===== src/rtl/mod_exp_pkg.sv =====
// rtl/mod_exp_pkg.sv - shared constants and FSM state encoding for the modular-exponentiation engine
package mod_exp_pkg;

    localparam int DEF_WIDTH = 16;
    // FSM cycles consumed by one modular multiplication: issue + WIDTH+1 wait/capture.
    localparam int MUL_LAT   = DEF_WIDTH + 2;

    localparam logic [2:0] ST_IDLE = 3'd0;
    localparam logic [2:0] ST_INIT = 3'd1;
    localparam logic [2:0] ST_SQ   = 3'd2;
    localparam logic [2:0] ST_MUL  = 3'd3;
    localparam logic [2:0] ST_DONE = 3'd4;

endpackage


===== src/rtl/mod_mul.sv =====
// rtl/mod_mul.sv - iterative interleaved shift-add modular multiplier, fixed WIDTH+1 cycle latency
//
// Ports:
//   clk, rst_n    clock, synchronous active-low reset (returns to idle)
//   start         one-cycle pulse; a, b, n sampled in that cycle (a, b < n)
//   a, b, n       operands and modulus
//   p             a*b mod n, valid while done is high
//   done          one-cycle pulse WIDTH+1 cycles after start
module mod_mul
    import mod_exp_pkg::*;
#(
    parameter int WIDTH = DEF_WIDTH
) (
    input  logic             clk,
    input  logic             rst_n,
    input  logic             start,
    input  logic [WIDTH-1:0] a,
    input  logic [WIDTH-1:0] b,
    input  logic [WIDTH-1:0] n,
    output logic [WIDTH-1:0] p,
    output logic             done
);

    localparam int CW = $clog2(WIDTH + 1);

    logic             run_q;
    logic [CW-1:0]    cnt_q;
    logic [WIDTH-1:0] a_q, b_q, n_q;
    logic [WIDTH:0]   acc_q;

    logic [WIDTH:0] nx, t1, t2, t3, t4;

    // One step per cycle, MSB of a first. acc stays < n, so the doubled
    // value and the value after adding b both fit in WIDTH+1 bits.
    always_comb begin
        nx = {1'b0, n_q};
        t1 = acc_q << 1;
        t2 = (t1 >= nx) ? (t1 - nx) : t1;
        t3 = a_q[WIDTH-1] ? (t2 + {1'b0, b_q}) : t2;
        t4 = (t3 >= nx) ? (t3 - nx) : t3;
    end

    assign p    = acc_q[WIDTH-1:0];
    assign done = run_q && (cnt_q == '0);

    always_ff @(posedge clk) begin
        if (!rst_n) begin
            run_q <= 1'b0;
            cnt_q <= '0;
            a_q   <= '0;
            b_q   <= '0;
            n_q   <= '0;
            acc_q <= '0;
        end else if (start) begin
            run_q <= 1'b1;
            cnt_q <= CW'(WIDTH);
            a_q   <= a;
            b_q   <= b;
            n_q   <= n;
            acc_q <= '0;
        end else if (run_q) begin
            if (cnt_q != '0) begin
                acc_q <= t4;
                a_q   <= a_q << 1;
                cnt_q <= cnt_q - CW'(1);
            end else begin
                run_q <= 1'b0;
            end
        end
    end

endmodule


===== src/rtl/mod_exp.sv =====
// rtl/mod_exp.sv - left-to-right square-and-multiply modular exponentiation with exact, popcount-dependent latency
//
// Ports:
//   clk, rst_n                  clock, synchronous active-low reset (aborts any operation)
//   start                       one-cycle request, accepted only when idle
//   base, exponent, modulus     operands, sampled in the accepted start cycle
//   result                      base^exponent mod modulus, held until the next finish
//   finish                      one-cycle pulse when result is valid
//   busy                        high from the cycle after an accepted start through finish
//   err                         set with finish for illegal operands, cleared on next accepted start
module mod_exp
    import mod_exp_pkg::*;
#(
    parameter int WIDTH = DEF_WIDTH
) (
    input  logic             clk,
    input  logic             rst_n,
    input  logic             start,
    input  logic [WIDTH-1:0] base,
    input  logic [WIDTH-1:0] exponent,
    input  logic [WIDTH-1:0] modulus,
    output logic [WIDTH-1:0] result,
    output logic             finish,
    output logic             busy,
    output logic             err
);

    localparam int BW = $clog2(WIDTH);

    logic [2:0]       state_q, state_d;
    logic [WIDTH-1:0] r_q, r_d;
    logic [WIDTH-1:0] base_q, base_d;
    logic [WIDTH-1:0] n_q, n_d;
    logic [WIDTH-1:0] exp_q, exp_d;
    logic [WIDTH-1:0] result_q, result_d;
    logic [BW-1:0]    bit_q, bit_d;
    logic             bad_q, bad_d;
    logic             err_q, err_d;
    logic             iss_q, iss_d;   // multiply for the current SQ/MUL step already issued

    logic             mul_start, mul_done;
    logic [WIDTH-1:0] mul_b, mul_p;

    mod_mul #(.WIDTH(WIDTH)) u_mul (
        .clk   (clk),
        .rst_n (rst_n),
        .start (mul_start),
        .a     (r_q),
        .b     (mul_b),
        .n     (n_q),
        .p     (mul_p),
        .done  (mul_done)
    );

    always_comb begin
        state_d   = state_q;
        r_d       = r_q;
        base_d    = base_q;
        n_d       = n_q;
        exp_d     = exp_q;
        result_d  = result_q;
        bit_d     = bit_q;
        bad_d     = bad_q;
        err_d     = err_q;
        iss_d     = iss_q;
        mul_start = 1'b0;
        mul_b     = (state_q == ST_MUL) ? base_q : r_q;

        case (state_q)
            ST_IDLE: begin
                if (start) begin
                    state_d = ST_INIT;
                    r_d     = WIDTH'(1);
                    base_d  = base;
                    n_d     = modulus;
                    exp_d   = exponent;
                    bit_d   = BW'(WIDTH - 1);
                    bad_d   = (modulus < WIDTH'(2)) || (base >= modulus);
                    err_d   = 1'b0;
                    iss_d   = 1'b1;
                end
            end
            ST_INIT: begin
                // INIT doubles as the issue cycle of the first square, so every
                // multiply costs exactly MUL_LAT cycles including the first.
                // Illegal operands pass through here too, giving finish 2 cycles
                // after start.
                if (bad_q) begin
                    state_d  = ST_DONE;
                    result_d = '0;
                    err_d    = 1'b1;
                end else begin
                    mul_start = 1'b1;
                    state_d   = ST_SQ;
                end
            end
            ST_SQ, ST_MUL: begin
                if (!iss_q) begin
                    mul_start = 1'b1;
                    iss_d     = 1'b1;
                end else if (mul_done) begin
                    r_d   = mul_p;
                    iss_d = 1'b0;
                    if ((state_q == ST_SQ) && exp_q[WIDTH-1]) begin
                        state_d = ST_MUL;
                    end else if (bit_q == '0) begin
                        state_d  = ST_DONE;
                        result_d = mul_p;
                    end else begin
                        state_d = ST_SQ;
                        bit_d   = bit_q - BW'(1);
                        exp_d   = exp_q << 1;
                    end
                end
            end
            ST_DONE: begin
                state_d = ST_IDLE;
            end
            default: begin
                state_d = ST_IDLE;
            end
        endcase
    end

    always_ff @(posedge clk) begin
        if (!rst_n) begin
            state_q  <= ST_IDLE;
            r_q      <= '0;
            base_q   <= '0;
            n_q      <= '0;
            exp_q    <= '0;
            result_q <= '0;
            bit_q    <= '0;
            bad_q    <= 1'b0;
            err_q    <= 1'b0;
            iss_q    <= 1'b0;
        end else begin
            state_q  <= state_d;
            r_q      <= r_d;
            base_q   <= base_d;
            n_q      <= n_d;
            exp_q    <= exp_d;
            result_q <= result_d;
            bit_q    <= bit_d;
            bad_q    <= bad_d;
            err_q    <= err_d;
            iss_q    <= iss_d;
        end
    end

    assign result = result_q;
    assign finish = (state_q == ST_DONE);
    assign busy   = (state_q != ST_IDLE);
    assign err    = err_q;

endmodule


===== config.mk =====
export PLATFORM = ihp-sg13g2
export DESIGN_NAME = mod_exp
export DESIGN_NICKNAME = d
export VERILOG_FILES = /design/src/rtl/mod_exp_pkg.sv /design/src/rtl/mod_mul.sv /design/src/rtl/mod_exp.sv
export SDC_FILE = /design/constraint.sdc
export NUM_CORES = 1
export LEC_CHECK = 0
export ABC_AREA = 1
export BUFFER_PORTS_ARGS = -buffer_cell sg13g2_buf_4
export CAP_MARGIN = 20
export CORE_MARGIN = 22
export CORE_UTILIZATION = 55
export DETAILED_ROUTE_END_ITERATION = 8
export MAX_ROUTING_LAYER = Metal4
export PLACE_DENSITY = 0.86
export SETUP_SLACK_MARGIN = 0.5
export SYNTH_ARGS = -nofsm -noshare
export SYNTH_HDL_FRONTEND = slang
export SYNTH_SLANG_ARGS = --single-unit
export TNS_END_PERCENT = 10

===== constraint.sdc =====
create_clock -name clk -period 3.3 [get_ports clk]
set_input_delay 0.66 -clock clk [delete_from_list [all_inputs] [get_ports clk]]
set_output_delay 0.66 -clock clk [all_outputs]
set_load 0.05 [all_outputs]

==> flow_metrics.tcl, run 1 <==
set metrics [dict create \
    clockRootBuffer "sg13g2_buf_8" \
    drive_gt1_share_pct 16.1 \
    drv_fanout 1 \
    cts_max_level 5 \
    ys.warnings.count 1 \
    fillerInstances 1341 \
    initial_core_util_pct 55.4 \
    number_of_routed_nets_with_antenna_violations 0 \
    setup_slack_ns -0.671 \
    global_route.usage.total_pct 17.3 \
    timing.slew.headroom_pct 77.6 \
    count_of_standard_cell_rows 48 \
    syn_area_per_cell_um2 13.4 \
    layout.nets 2006 \
    drt_pre_antenna_iters 7 \
    synthTopCellsByArea "sg13g2_dfrbpq_1 (43%), sg13g2_a21oi_1 (11%), sg13g2_o21ai_1 (6.7%), sg13g2_nand2_1 (6.4%), sg13g2_nor2_1 (4.6%)" \
    setup.worst_path.start_class "flop" \
    crit_slowest_cell "sg13g2_dfrbpq_2" \
    post-route-drc-count 0 \
    drtIter0Drc 1215 \
    worstHoldPathType "reg2reg" \
    timing.setup.critical_path_class "reg2reg" \
    routed_wirelength_um 50700 \
    clk-insertion-delay-late_ns 0.39 \
    maxSlewViolCount 0 \
    ioPinCount 70 \
    vias_post_dr 12000 \
    failed_checks "max-fanout violations, negative setup slack" \
    critical_path_peak_fanout 8 \
    floorplan.core_area_um2 33100 \
    floorplan.die.width_um 227 \
    critPathMaxStageDelay_ns 0.21 \
    yosys.area.top_type "sg13g2_dfrbpq_1" \
    cts_inserted_buffers 49 \
    detailed_place_hpwl_um 33700 \
    ys_ff_latch 160 \
    critical_path_arrival_ns 4.20 \
    critical-path-top-cell-by-count "sg13g2_buf_1" \
    place.port_buffers 69 \
    worstMarginPinSlew_ns 0.562 \
    fraction_of_the_yosys_area_taken_by_sequential_cells_pct 42.7 \
    timing.final.hold_violations 0 \
    status "complete, but fails checks" \
    vias_per_cell 6.12 \
    ctsLongestPathBuffers 3 \
    grt_remaining_overflow 0 \
    worst-endpoint-required_ns 3.53 \
    worst_setup_hold_path_clk_slew_ns 0.03 \
    yosys.cell_count.top_type "sg13g2_a21oi_1" \
    layout_worst_path_cycle_share_pct 120 \
    floorplan.die.height_um 227 \
    synth_common_cells "sg13g2_a21oi_1 (215), sg13g2_nand2_1 (163), sg13g2_dfrbpq_1 (160)" \
    fmax_mhz 252 \
    yosysTopAreaCellShare_pct 42.7 \
    final_period_minus_worst_setup_slack_ns 3.97 \
    n_antenna_cell 0 \
    cts.hold.buffers_added 0 \
    clkSinkCount 160 \
    number_of_antenna_violations_at_the_first_check_in_global_routing 0 \
    dieArea_um2 51400 \
    area_added_between_synthesis_and_finish_pct 33.7 \
    hold_slack_ns 0.290 \
    endpoint_kind "flop" \
    grt_start_max_net_pins 17 \
    synthCells 1373 \
    grt_pass1_vias 11200 \
    tritoncts "done" \
    gp_routability_congestion 0.689 \
    routedWlPerCell_um 25.9 \
    setup-violations-final 16 \
    floorplan.tapcells 0 \
    netlist_area_um2 18300 \
    post_synth_num_cell_types 33 \
    rsz0062_at_grt "yes" \
    grt_first_pass_wirelength_um 74500 \
    worst_clock_skew_ns 0.0194 \
    maxCapViolCount 0 \
    ys_dominant_reg_cell "sg13g2_dfrbpq_1" \
]
-- through the flow --
| stage | instance area (um^2) | setup TNS, ns | worst slack, ns | std cells | util, % |
|---|---|---|---|---|---|
| after floorplan | 19500 | 0 | 0.115 | 1532 | - |
| after global placement | 22000 | -0.650 | -0.0573 | 1815 | 66.5 |
| after detailed placement | 22000 | -3.03 | -0.229 | 1815 | 66.5 |
| after CTS | 24200 | -1.71 | -0.146 | 1937 | 73.2 |
| after global routing | 24500 | -12.92 | -0.871 | 1953 | 74.1 |
| final | 24500 | -10.10 | -0.671 | 1953 | 74.1 |
-- metal layers --
layer,wire length [um],vias to the layer above,global-route usage (%),part of all wire [%]
Metal3,20200,1027,17.4,40
Metal4,7410,0,2.99,15
Metal2,23100,5288,31.5,46
Metal1,-,5641,-,-
Metal5,0,-,-,0
-- placed cells by master, fill, tap and decap left out, drive strengths merged --
cell type and n:
xor2 12, a21oi 217, xnor2 30, nor2b 55, a21o 4, nor2 137
nor4 3, inv 148, nand4 7, a221oi 2, nand3b 4, a22oi 20
buf 498, nand3 76, and2 4, or2 1, nand2b 34, nand2 221
dfrbpq 160, o21ai 136, nor3 24, tiehi 160
-- critical path, delay by kind of cell, from the launching register on --
family                 cells  cell delay (ns)
AND/OR/NAND/NOR           18             1.38
AO/OA/AOI/OAI              3             0.30
buffers and inverters     24             1.82
XOR/XNOR                   1             0.11
flip-flops                 1             0.21
-- path summary, 6_finish.rpt --
kind	start	depth (start not counted)	slack, ns	endpoint
min reg2reg	result[6]	2	0.29	result[6]
max reg2reg	u_mul.n_q[10]	46	-0.67	u_mul.acc_q[5]
max	u_mul.n_q[10]	46	-0.67	u_mul.acc_q[5]
min	result[6]	2	0.29	result[6]
-- cell type report --
class	instances	area [um^2]	share of cell area, %
Sequential cell	160	7870	32.1
Tie cell	160	1160	4.73
Timing Repair Buffer	449	4020	16.4
Clock buffer	49	1500	6.13
Multi-Input combinational cell	987	9130	37.2
Inverter	148	855	3.48
-- cells by family (layout without fill, tap and decap cells) --
| family | Yosys count | count (layout) | share of synthesized area, % |
|---|---|---|---|
| flops | 160 | 160 | 42.7 |
| simple gates | 566 | 566 | 26.3 |
| other cells | 1 | 160 | 0.0396 |
| xor+xnor | 42 | 42 | 3.32 |
| compound gates | 379 | 379 | 19.1 |
| buf+inv | 225 | 646 | 8.47 |
-- repair_timing --
| action | in CTS | in global routing |
|---|---|---|
| setup endpoints to repair | 16 | 16 |
| gates resized for setup | 51 | 38 |
| pin swaps | 33 | 37 |
| setup buffers | 73 | 16 |
Power of run 1 is left out: the tool's default activity adds up to more than one toggle a clock period on the data nets, which glitch-free logic cannot reach.
==> run 2, diff against run 1 <==
--- a/config.mk
+++ b/config.mk
@@ -12,7 +12,7 @@
 export CORE_UTILIZATION = 55
 export DETAILED_ROUTE_END_ITERATION = 8
 export MAX_ROUTING_LAYER = Metal4
-export PLACE_DENSITY = 0.86
+export PLACE_DENSITY = 0.78
 export SETUP_SLACK_MARGIN = 0.5
 export SYNTH_ARGS = -nofsm -noshare
 export SYNTH_HDL_FRONTEND = slang
==> run 2 against run 1 <==
  * The flow still finishes with violations (max-fanout violations, negative setup slack)
  * Via count decreased by 8.1%
  * Final cell count increased by 0.20%
  * Final area decreased by 1.1%
  * Count of clock-buffer cells in the layout unchanged
  * Maximum frequency increased by 3.5%
  * Critical path depth increased by 2
  * Largest cell class unchanged
==> flow_metrics.tcl, run 2 (synthesized netlist as in run 1, its figures left out) <==
set metrics [dict create \
    status "complete, but fails checks" \
    failed_checks "max-fanout violations, negative setup slack" \
    grt_start_max_net_pins 17 \
    drv_fanout 1 \
    fillerInstances 1603 \
    setup-violations-final 16 \
    count_of_standard_cell_rows 48 \
    area_of_all_sequential_standard_cells_um2 7860 \
    worst_setup_hold_path_clk_slew_ns 0.03 \
    drt_pre_antenna_iters 5 \
    final_design_area_no_fill_um2 24300 \
    floorplan.tapcells 0 \
    setup_slack_ns -0.538 \
    number_of_antenna_violations_at_the_first_check_in_global_routing 0 \
    final_period_minus_worst_setup_slack_ns 3.84 \
    dieArea_um2 51400 \
    drtIter0Drc 611 \
    crit_slowest_cell "sg13g2_dfrbpq_2" \
    worstHoldPathType "reg2reg" \
    critical-path-top-cell-by-count "sg13g2_nand2_2" \
    grt_first_pass_wirelength_um 68800 \
    critical_path_peak_fanout 7 \
    grt_pass1_vias 10800 \
    hold_slack_ns 0.288 \
    final_common_cell "sg13g2_buf_1" \
    routedWlPerCell_um 22.2 \
    cts_max_level 5 \
    timing.setup.critical_path_class "reg2reg" \
    area_added_between_synthesis_and_finish_pct 32.3 \
    grt_remaining_overflow 0 \
    tritoncts "done" \
    floorplan.core_area_um2 33100 \
    ioPinCount 70 \
    vias_post_dr 11000 \
    worst_clock_skew_ns 0.0104 \
    worst-endpoint-required_ns 3.54 \
    ctsLongestPathBuffers 3 \
    critPathMaxStageDelay_ns 0.22 \
    timing.final.hold_violations 0 \
    clkSinkCount 160 \
    layout_common_cells "sg13g2_buf_1 (364), sg13g2_a21oi_1 (211), sg13g2_tiehi (160)" \
    cts.hold.buffers_added 0 \
    gp_routability_congestion 0.671 \
    n_antenna_cell 0 \
    setup.worst_path.start_class "flop" \
    floorplan.die.width_um 227 \
    layout_worst_path_cycle_share_pct 116 \
    detailed_place_hpwl_um 33400 \
    critical_path_arrival_ns 4.08 \
    layout.nets 2010 \
    worstMarginPinSlew_ns 0.621 \
    clockRootBuffer "sg13g2_buf_8" \
    clk-insertion-delay-late_ns 0.37 \
    drive_gt1_share_pct 13.9 \
    multi_input_comb_area_um2 9020 \
    maxSlewViolCount 0 \
    routed_wirelength_um 43400 \
    maxCapViolCount 0 \
    post-route-drc-count 0 \
    post_dp_cell_area_um2 22200 \
    fmax_mhz 261 \
    endpoint_kind "flop" \
    cpLargestDelayFamily "simple AND/OR/NAND/NOR gates" \
    path_buf_inv 10 \
    rsz0062_at_grt "yes" \
    global_route.usage.total_pct 15.8 \
    floorplan.die.height_um 227 \
    cts_inserted_buffers 49 \
    vias_per_cell 5.61 \
    placement_stage_worst_setup_slack_ns -0.457 \
    place.port_buffers 69 \
    initial_core_util_pct 55.4 \
    timing.slew.headroom_pct 75.2 \
    number_of_routed_nets_with_antenna_violations 0 \
]
[run 2: cell type report]
| type | instances | share of cell area, % |
|---|---|---|
| clock buffer | 49 | 6.20 |
| inverter | 148 | 3.48 |
| multi-input combinational | 987 | 37.2 |
| sequential | 160 | 32.4 |
| tie | 160 | 4.78 |
| timing repair buffer | 453 | 16.0 |
[run 2: layer usage]
metal / global-route usage, % / routed length, um / up-vias / part of all wire (%)
Metal1: - / - / 5639 / -
Metal2: 29.1 / 21500 / 4868 / 50
Metal3: 17.1 / 18400 / 475 / 42
Metal4: 0.731 / 3490 / 0 / 8.1
Metal5: - / 0 / - / 0
[run 2: worst reg2reg max path, delay by kind of cell (launching register included)]
family	cells	stage delay, ns
AOI/OAI and AO/OA	3	0.44
and+or+nand+nor	34	2.24
buffers and inverters	10	0.64
xor gates and xnor gates	1	0.15
DFF	1	0.22
[run 2: stage by stage]
step           instances  utilization, %  setup TNS (ns)
4_1_cts             1947            73.0           -4.62
3_3_place_gp        1848            67.2           -3.03
5_1_grt             1957            73.3          -12.31
2_1_floorplan       1532               -               0
6_report            1957            73.3           -6.71
3_5_place_dp        1848            67.2           -5.72
[run 2: what timing repair did]
action                                 in CTS  in global routing
resized for setup                          22                 14
setup endpoints to repair                  16                 16
pin swaps                                  24                 19
setup buffers                              50                 10
endpoints found under the hold margin       0                  0
[run 2: final timing paths]
check	from	end	slack, ns	depth (start not counted)
max	u_mul.n_q[7]	u_mul.acc_q[13]	-0.54	48
min	result[4]	result[4]	0.29	2
max reg2reg	u_mul.n_q[7]	u_mul.acc_q[13]	-0.54	48
min reg2reg	result[4]	result[4]	0.29	2
Power of run 2 is left out for the same reason.
==> run 3, diff against run 2 <==
==> constraint.sdc (replaced) <==
create_clock -name clk -period 3.3 [get_ports clk]
set_input_delay 0.33 -clock clk [delete_from_list [all_inputs] [get_ports clk]]
set_output_delay 0.33 -clock clk [all_outputs]
set_load 0.05 [all_outputs]
==> run 3 against run 2 <==
  * Via count increased by 0.11%
  * Worst setup slack got worse by 0.11 ns
  * Register-to-register slack got worse by 0.11 ns
  * The flow still finishes with violations (max-fanout violations, negative setup slack)
==> flow_metrics.tcl, run 3 (synthesized netlist as in run 1, its figures left out) <==
set metrics [dict create \
    ioPinCount 70 \
    final_common_cell "sg13g2_buf_1" \
    worst_clock_skew_ns 0.0176 \
    clockRootBuffer "sg13g2_buf_8" \
    worstHoldPathType "in2reg" \
    drt_pre_antenna_iters 4 \
    critical_path_arrival_ns 4.19 \
    rsz0062_at_grt "yes" \
    grt_first_pass_wirelength_um 68000 \
    gp_routability_congestion 0.669 \
    cts_inserted_buffers 49 \
    post-route-drc-count 0 \
    drv_fanout 1 \
    maxCapViolCount 0 \
    endpoint_kind "flop" \
    groute.layer.metal4.usage_pct 1.22 \
    drive_gt1_share_pct 15.3 \
    worst-endpoint-required_ns 3.53 \
    vias_per_cell 5.56 \
    layout_worst_path_cycle_share_pct 120 \
    critPathMaxStageDelay_ns 0.20 \
    floorplan.die.width_um 227 \
    area_of_all_sequential_standard_cells_um2 7870 \
    drtIter0Drc 640 \
    routedWlPerCell_um 22.0 \
    timing.final.hold_violations 0 \
    setup_slack_ns -0.653 \
    worst_hold_path.num_cells 3 \
    grt_pass1_vias 10800 \
    layout.nets 2032 \
    global_route.usage.total_pct 15.6 \
    final_period_minus_worst_setup_slack_ns 3.95 \
    timing.slew.headroom_pct 74.7 \
    n_antenna_cell 0 \
    multi_input_comb_area_um2 9070 \
    floorplan.core_area_um2 33100 \
    number_of_antenna_violations_at_the_first_check_in_global_routing 0 \
    cts_max_level 5 \
    grt_util_metal2_pct 28.1 \
    routed_wirelength_um 43600 \
    vias_post_dr 11000 \
    critical-path-top-cell-by-count "sg13g2_buf_1" \
    top_usage_layer "Metal2" \
    tritoncts "done" \
    dieArea_um2 51400 \
    worstMarginPinSlew_ns 0.635 \
    setup-violations-final 16 \
    count_of_standard_cell_rows 48 \
    fillerInstances 1533 \
    timing.reg2reg.worst_path_depth 49 \
    grt_use_metal3_pct 17.2 \
    area_added_between_synthesis_and_finish_pct 33.7 \
    floorplan.tapcells 0 \
    ctsLongestPathBuffers 3 \
    clk-insertion-delay-late_ns 0.38 \
    maxSlewViolCount 0 \
    crit_slowest_cell "sg13g2_dfrbpq_2" \
    critical_path_peak_fanout 6 \
    fmax_mhz 253 \
    grt_start_max_net_pins 17 \
    timing.setup.critical_path_class "reg2reg" \
    worst_setup_hold_path_clk_slew_ns 0.03 \
    status "complete, but fails checks" \
    failed_checks "max-fanout violations, negative setup slack" \
    floorplan.die.height_um 227 \
    post_dp_cell_area_um2 22200 \
    final_design_area_no_fill_um2 24500 \
    layout_common_cells "sg13g2_buf_1 (377), sg13g2_a21oi_1 (211), sg13g2_tiehi (160)" \
    grt_remaining_overflow 0 \
    detailed_place_hpwl_um 33500 \
    cts.hold.buffers_added 0 \
    setup.worst_path.start_class "flop" \
    initial_core_util_pct 55.4 \
    place.port_buffers 69 \
    clkSinkCount 160 \
    number_of_routed_nets_with_antenna_violations 0 \
]
-- run 3: cell count changes in the layout (fill, tap and decap cells not counted), moves of 2 or more --
cell	delta
sg13g2_dfrbpq_1	-8
sg13g2_inv_2	+2
sg13g2_buf_1	+13
sg13g2_nand2_2	+4
sg13g2_inv_1	-2
sg13g2_nand2_1	-4
sg13g2_nor2_2	+8
sg13g2_dfrbpq_2	+8
sg13g2_nor2_1	-8
sg13g2_buf_2	+8
-- run 3: layer usage --
metal | vias to the layer above | wire [um]
Metal1 | 5683 | -
Metal2 | 4873 | 21700
Metal3 | 438 | 18600
Metal4 | 0 | 3330
Metal5 | - | 0
-- run 3: area by class of cell --
| class | instances | area share [%] |
|---|---|---|
| repair buffers | 475 | 16.6 |
| tie cells | 160 | 4.73 |
| inverters | 148 | 3.46 |
| clock buffers | 49 | 6.13 |
| flip-flops and latches | 160 | 32.1 |
| multi-input cells | 987 | 37.0 |
-- run 3: repair_timing --
item                                    in CTS  in global routing
endpoints found under the setup margin      16                 16
gates resized for setup                     35                 33
setup buffers                               71                 12
pin swaps                                   27                 26
-- run 3: path summary, 6_finish.rpt --
kind	start	to	slack (ns)
hold reg to reg	base_q[6]	base_q[6]	0.29
setup reg to reg	u_mul.acc_q[3]	u_mul.acc_q[3]	-0.65
setup / recovery	u_mul.acc_q[3]	u_mul.acc_q[3]	-0.65
hold / removal	base[9]	base_q[9]	0.13
-- run 3: per-stage QoR --
step	worst slack (ns)	hold WS (ns)	TNS, ns	util, %	instances
after global routing	-0.883	0.124	-11.66	74.1	1979
final	-0.653	0.134	-6.49	74.1	1979
after CTS	-0.243	0.115	-2.77	73.6	1967
after floorplan	0.115	0.268	0	-	1532
after detailed placement	-0.407	0.285	-5.12	67.1	1847
after global placement	-0.295	0.279	-3.10	67.1	1847
-- run 3: worst max-delay path, delay by kind of cell (launching register included) --
family	cells	cell delay, ns
AND/OR/NAND/NOR	19	1.20
AO/OA/AOI/OAI	3	0.30
XOR/XNOR	2	0.24
buffers and inverters	25	1.86
flip-flops	1	0.20
Power of run 3 is left out for the same reason.
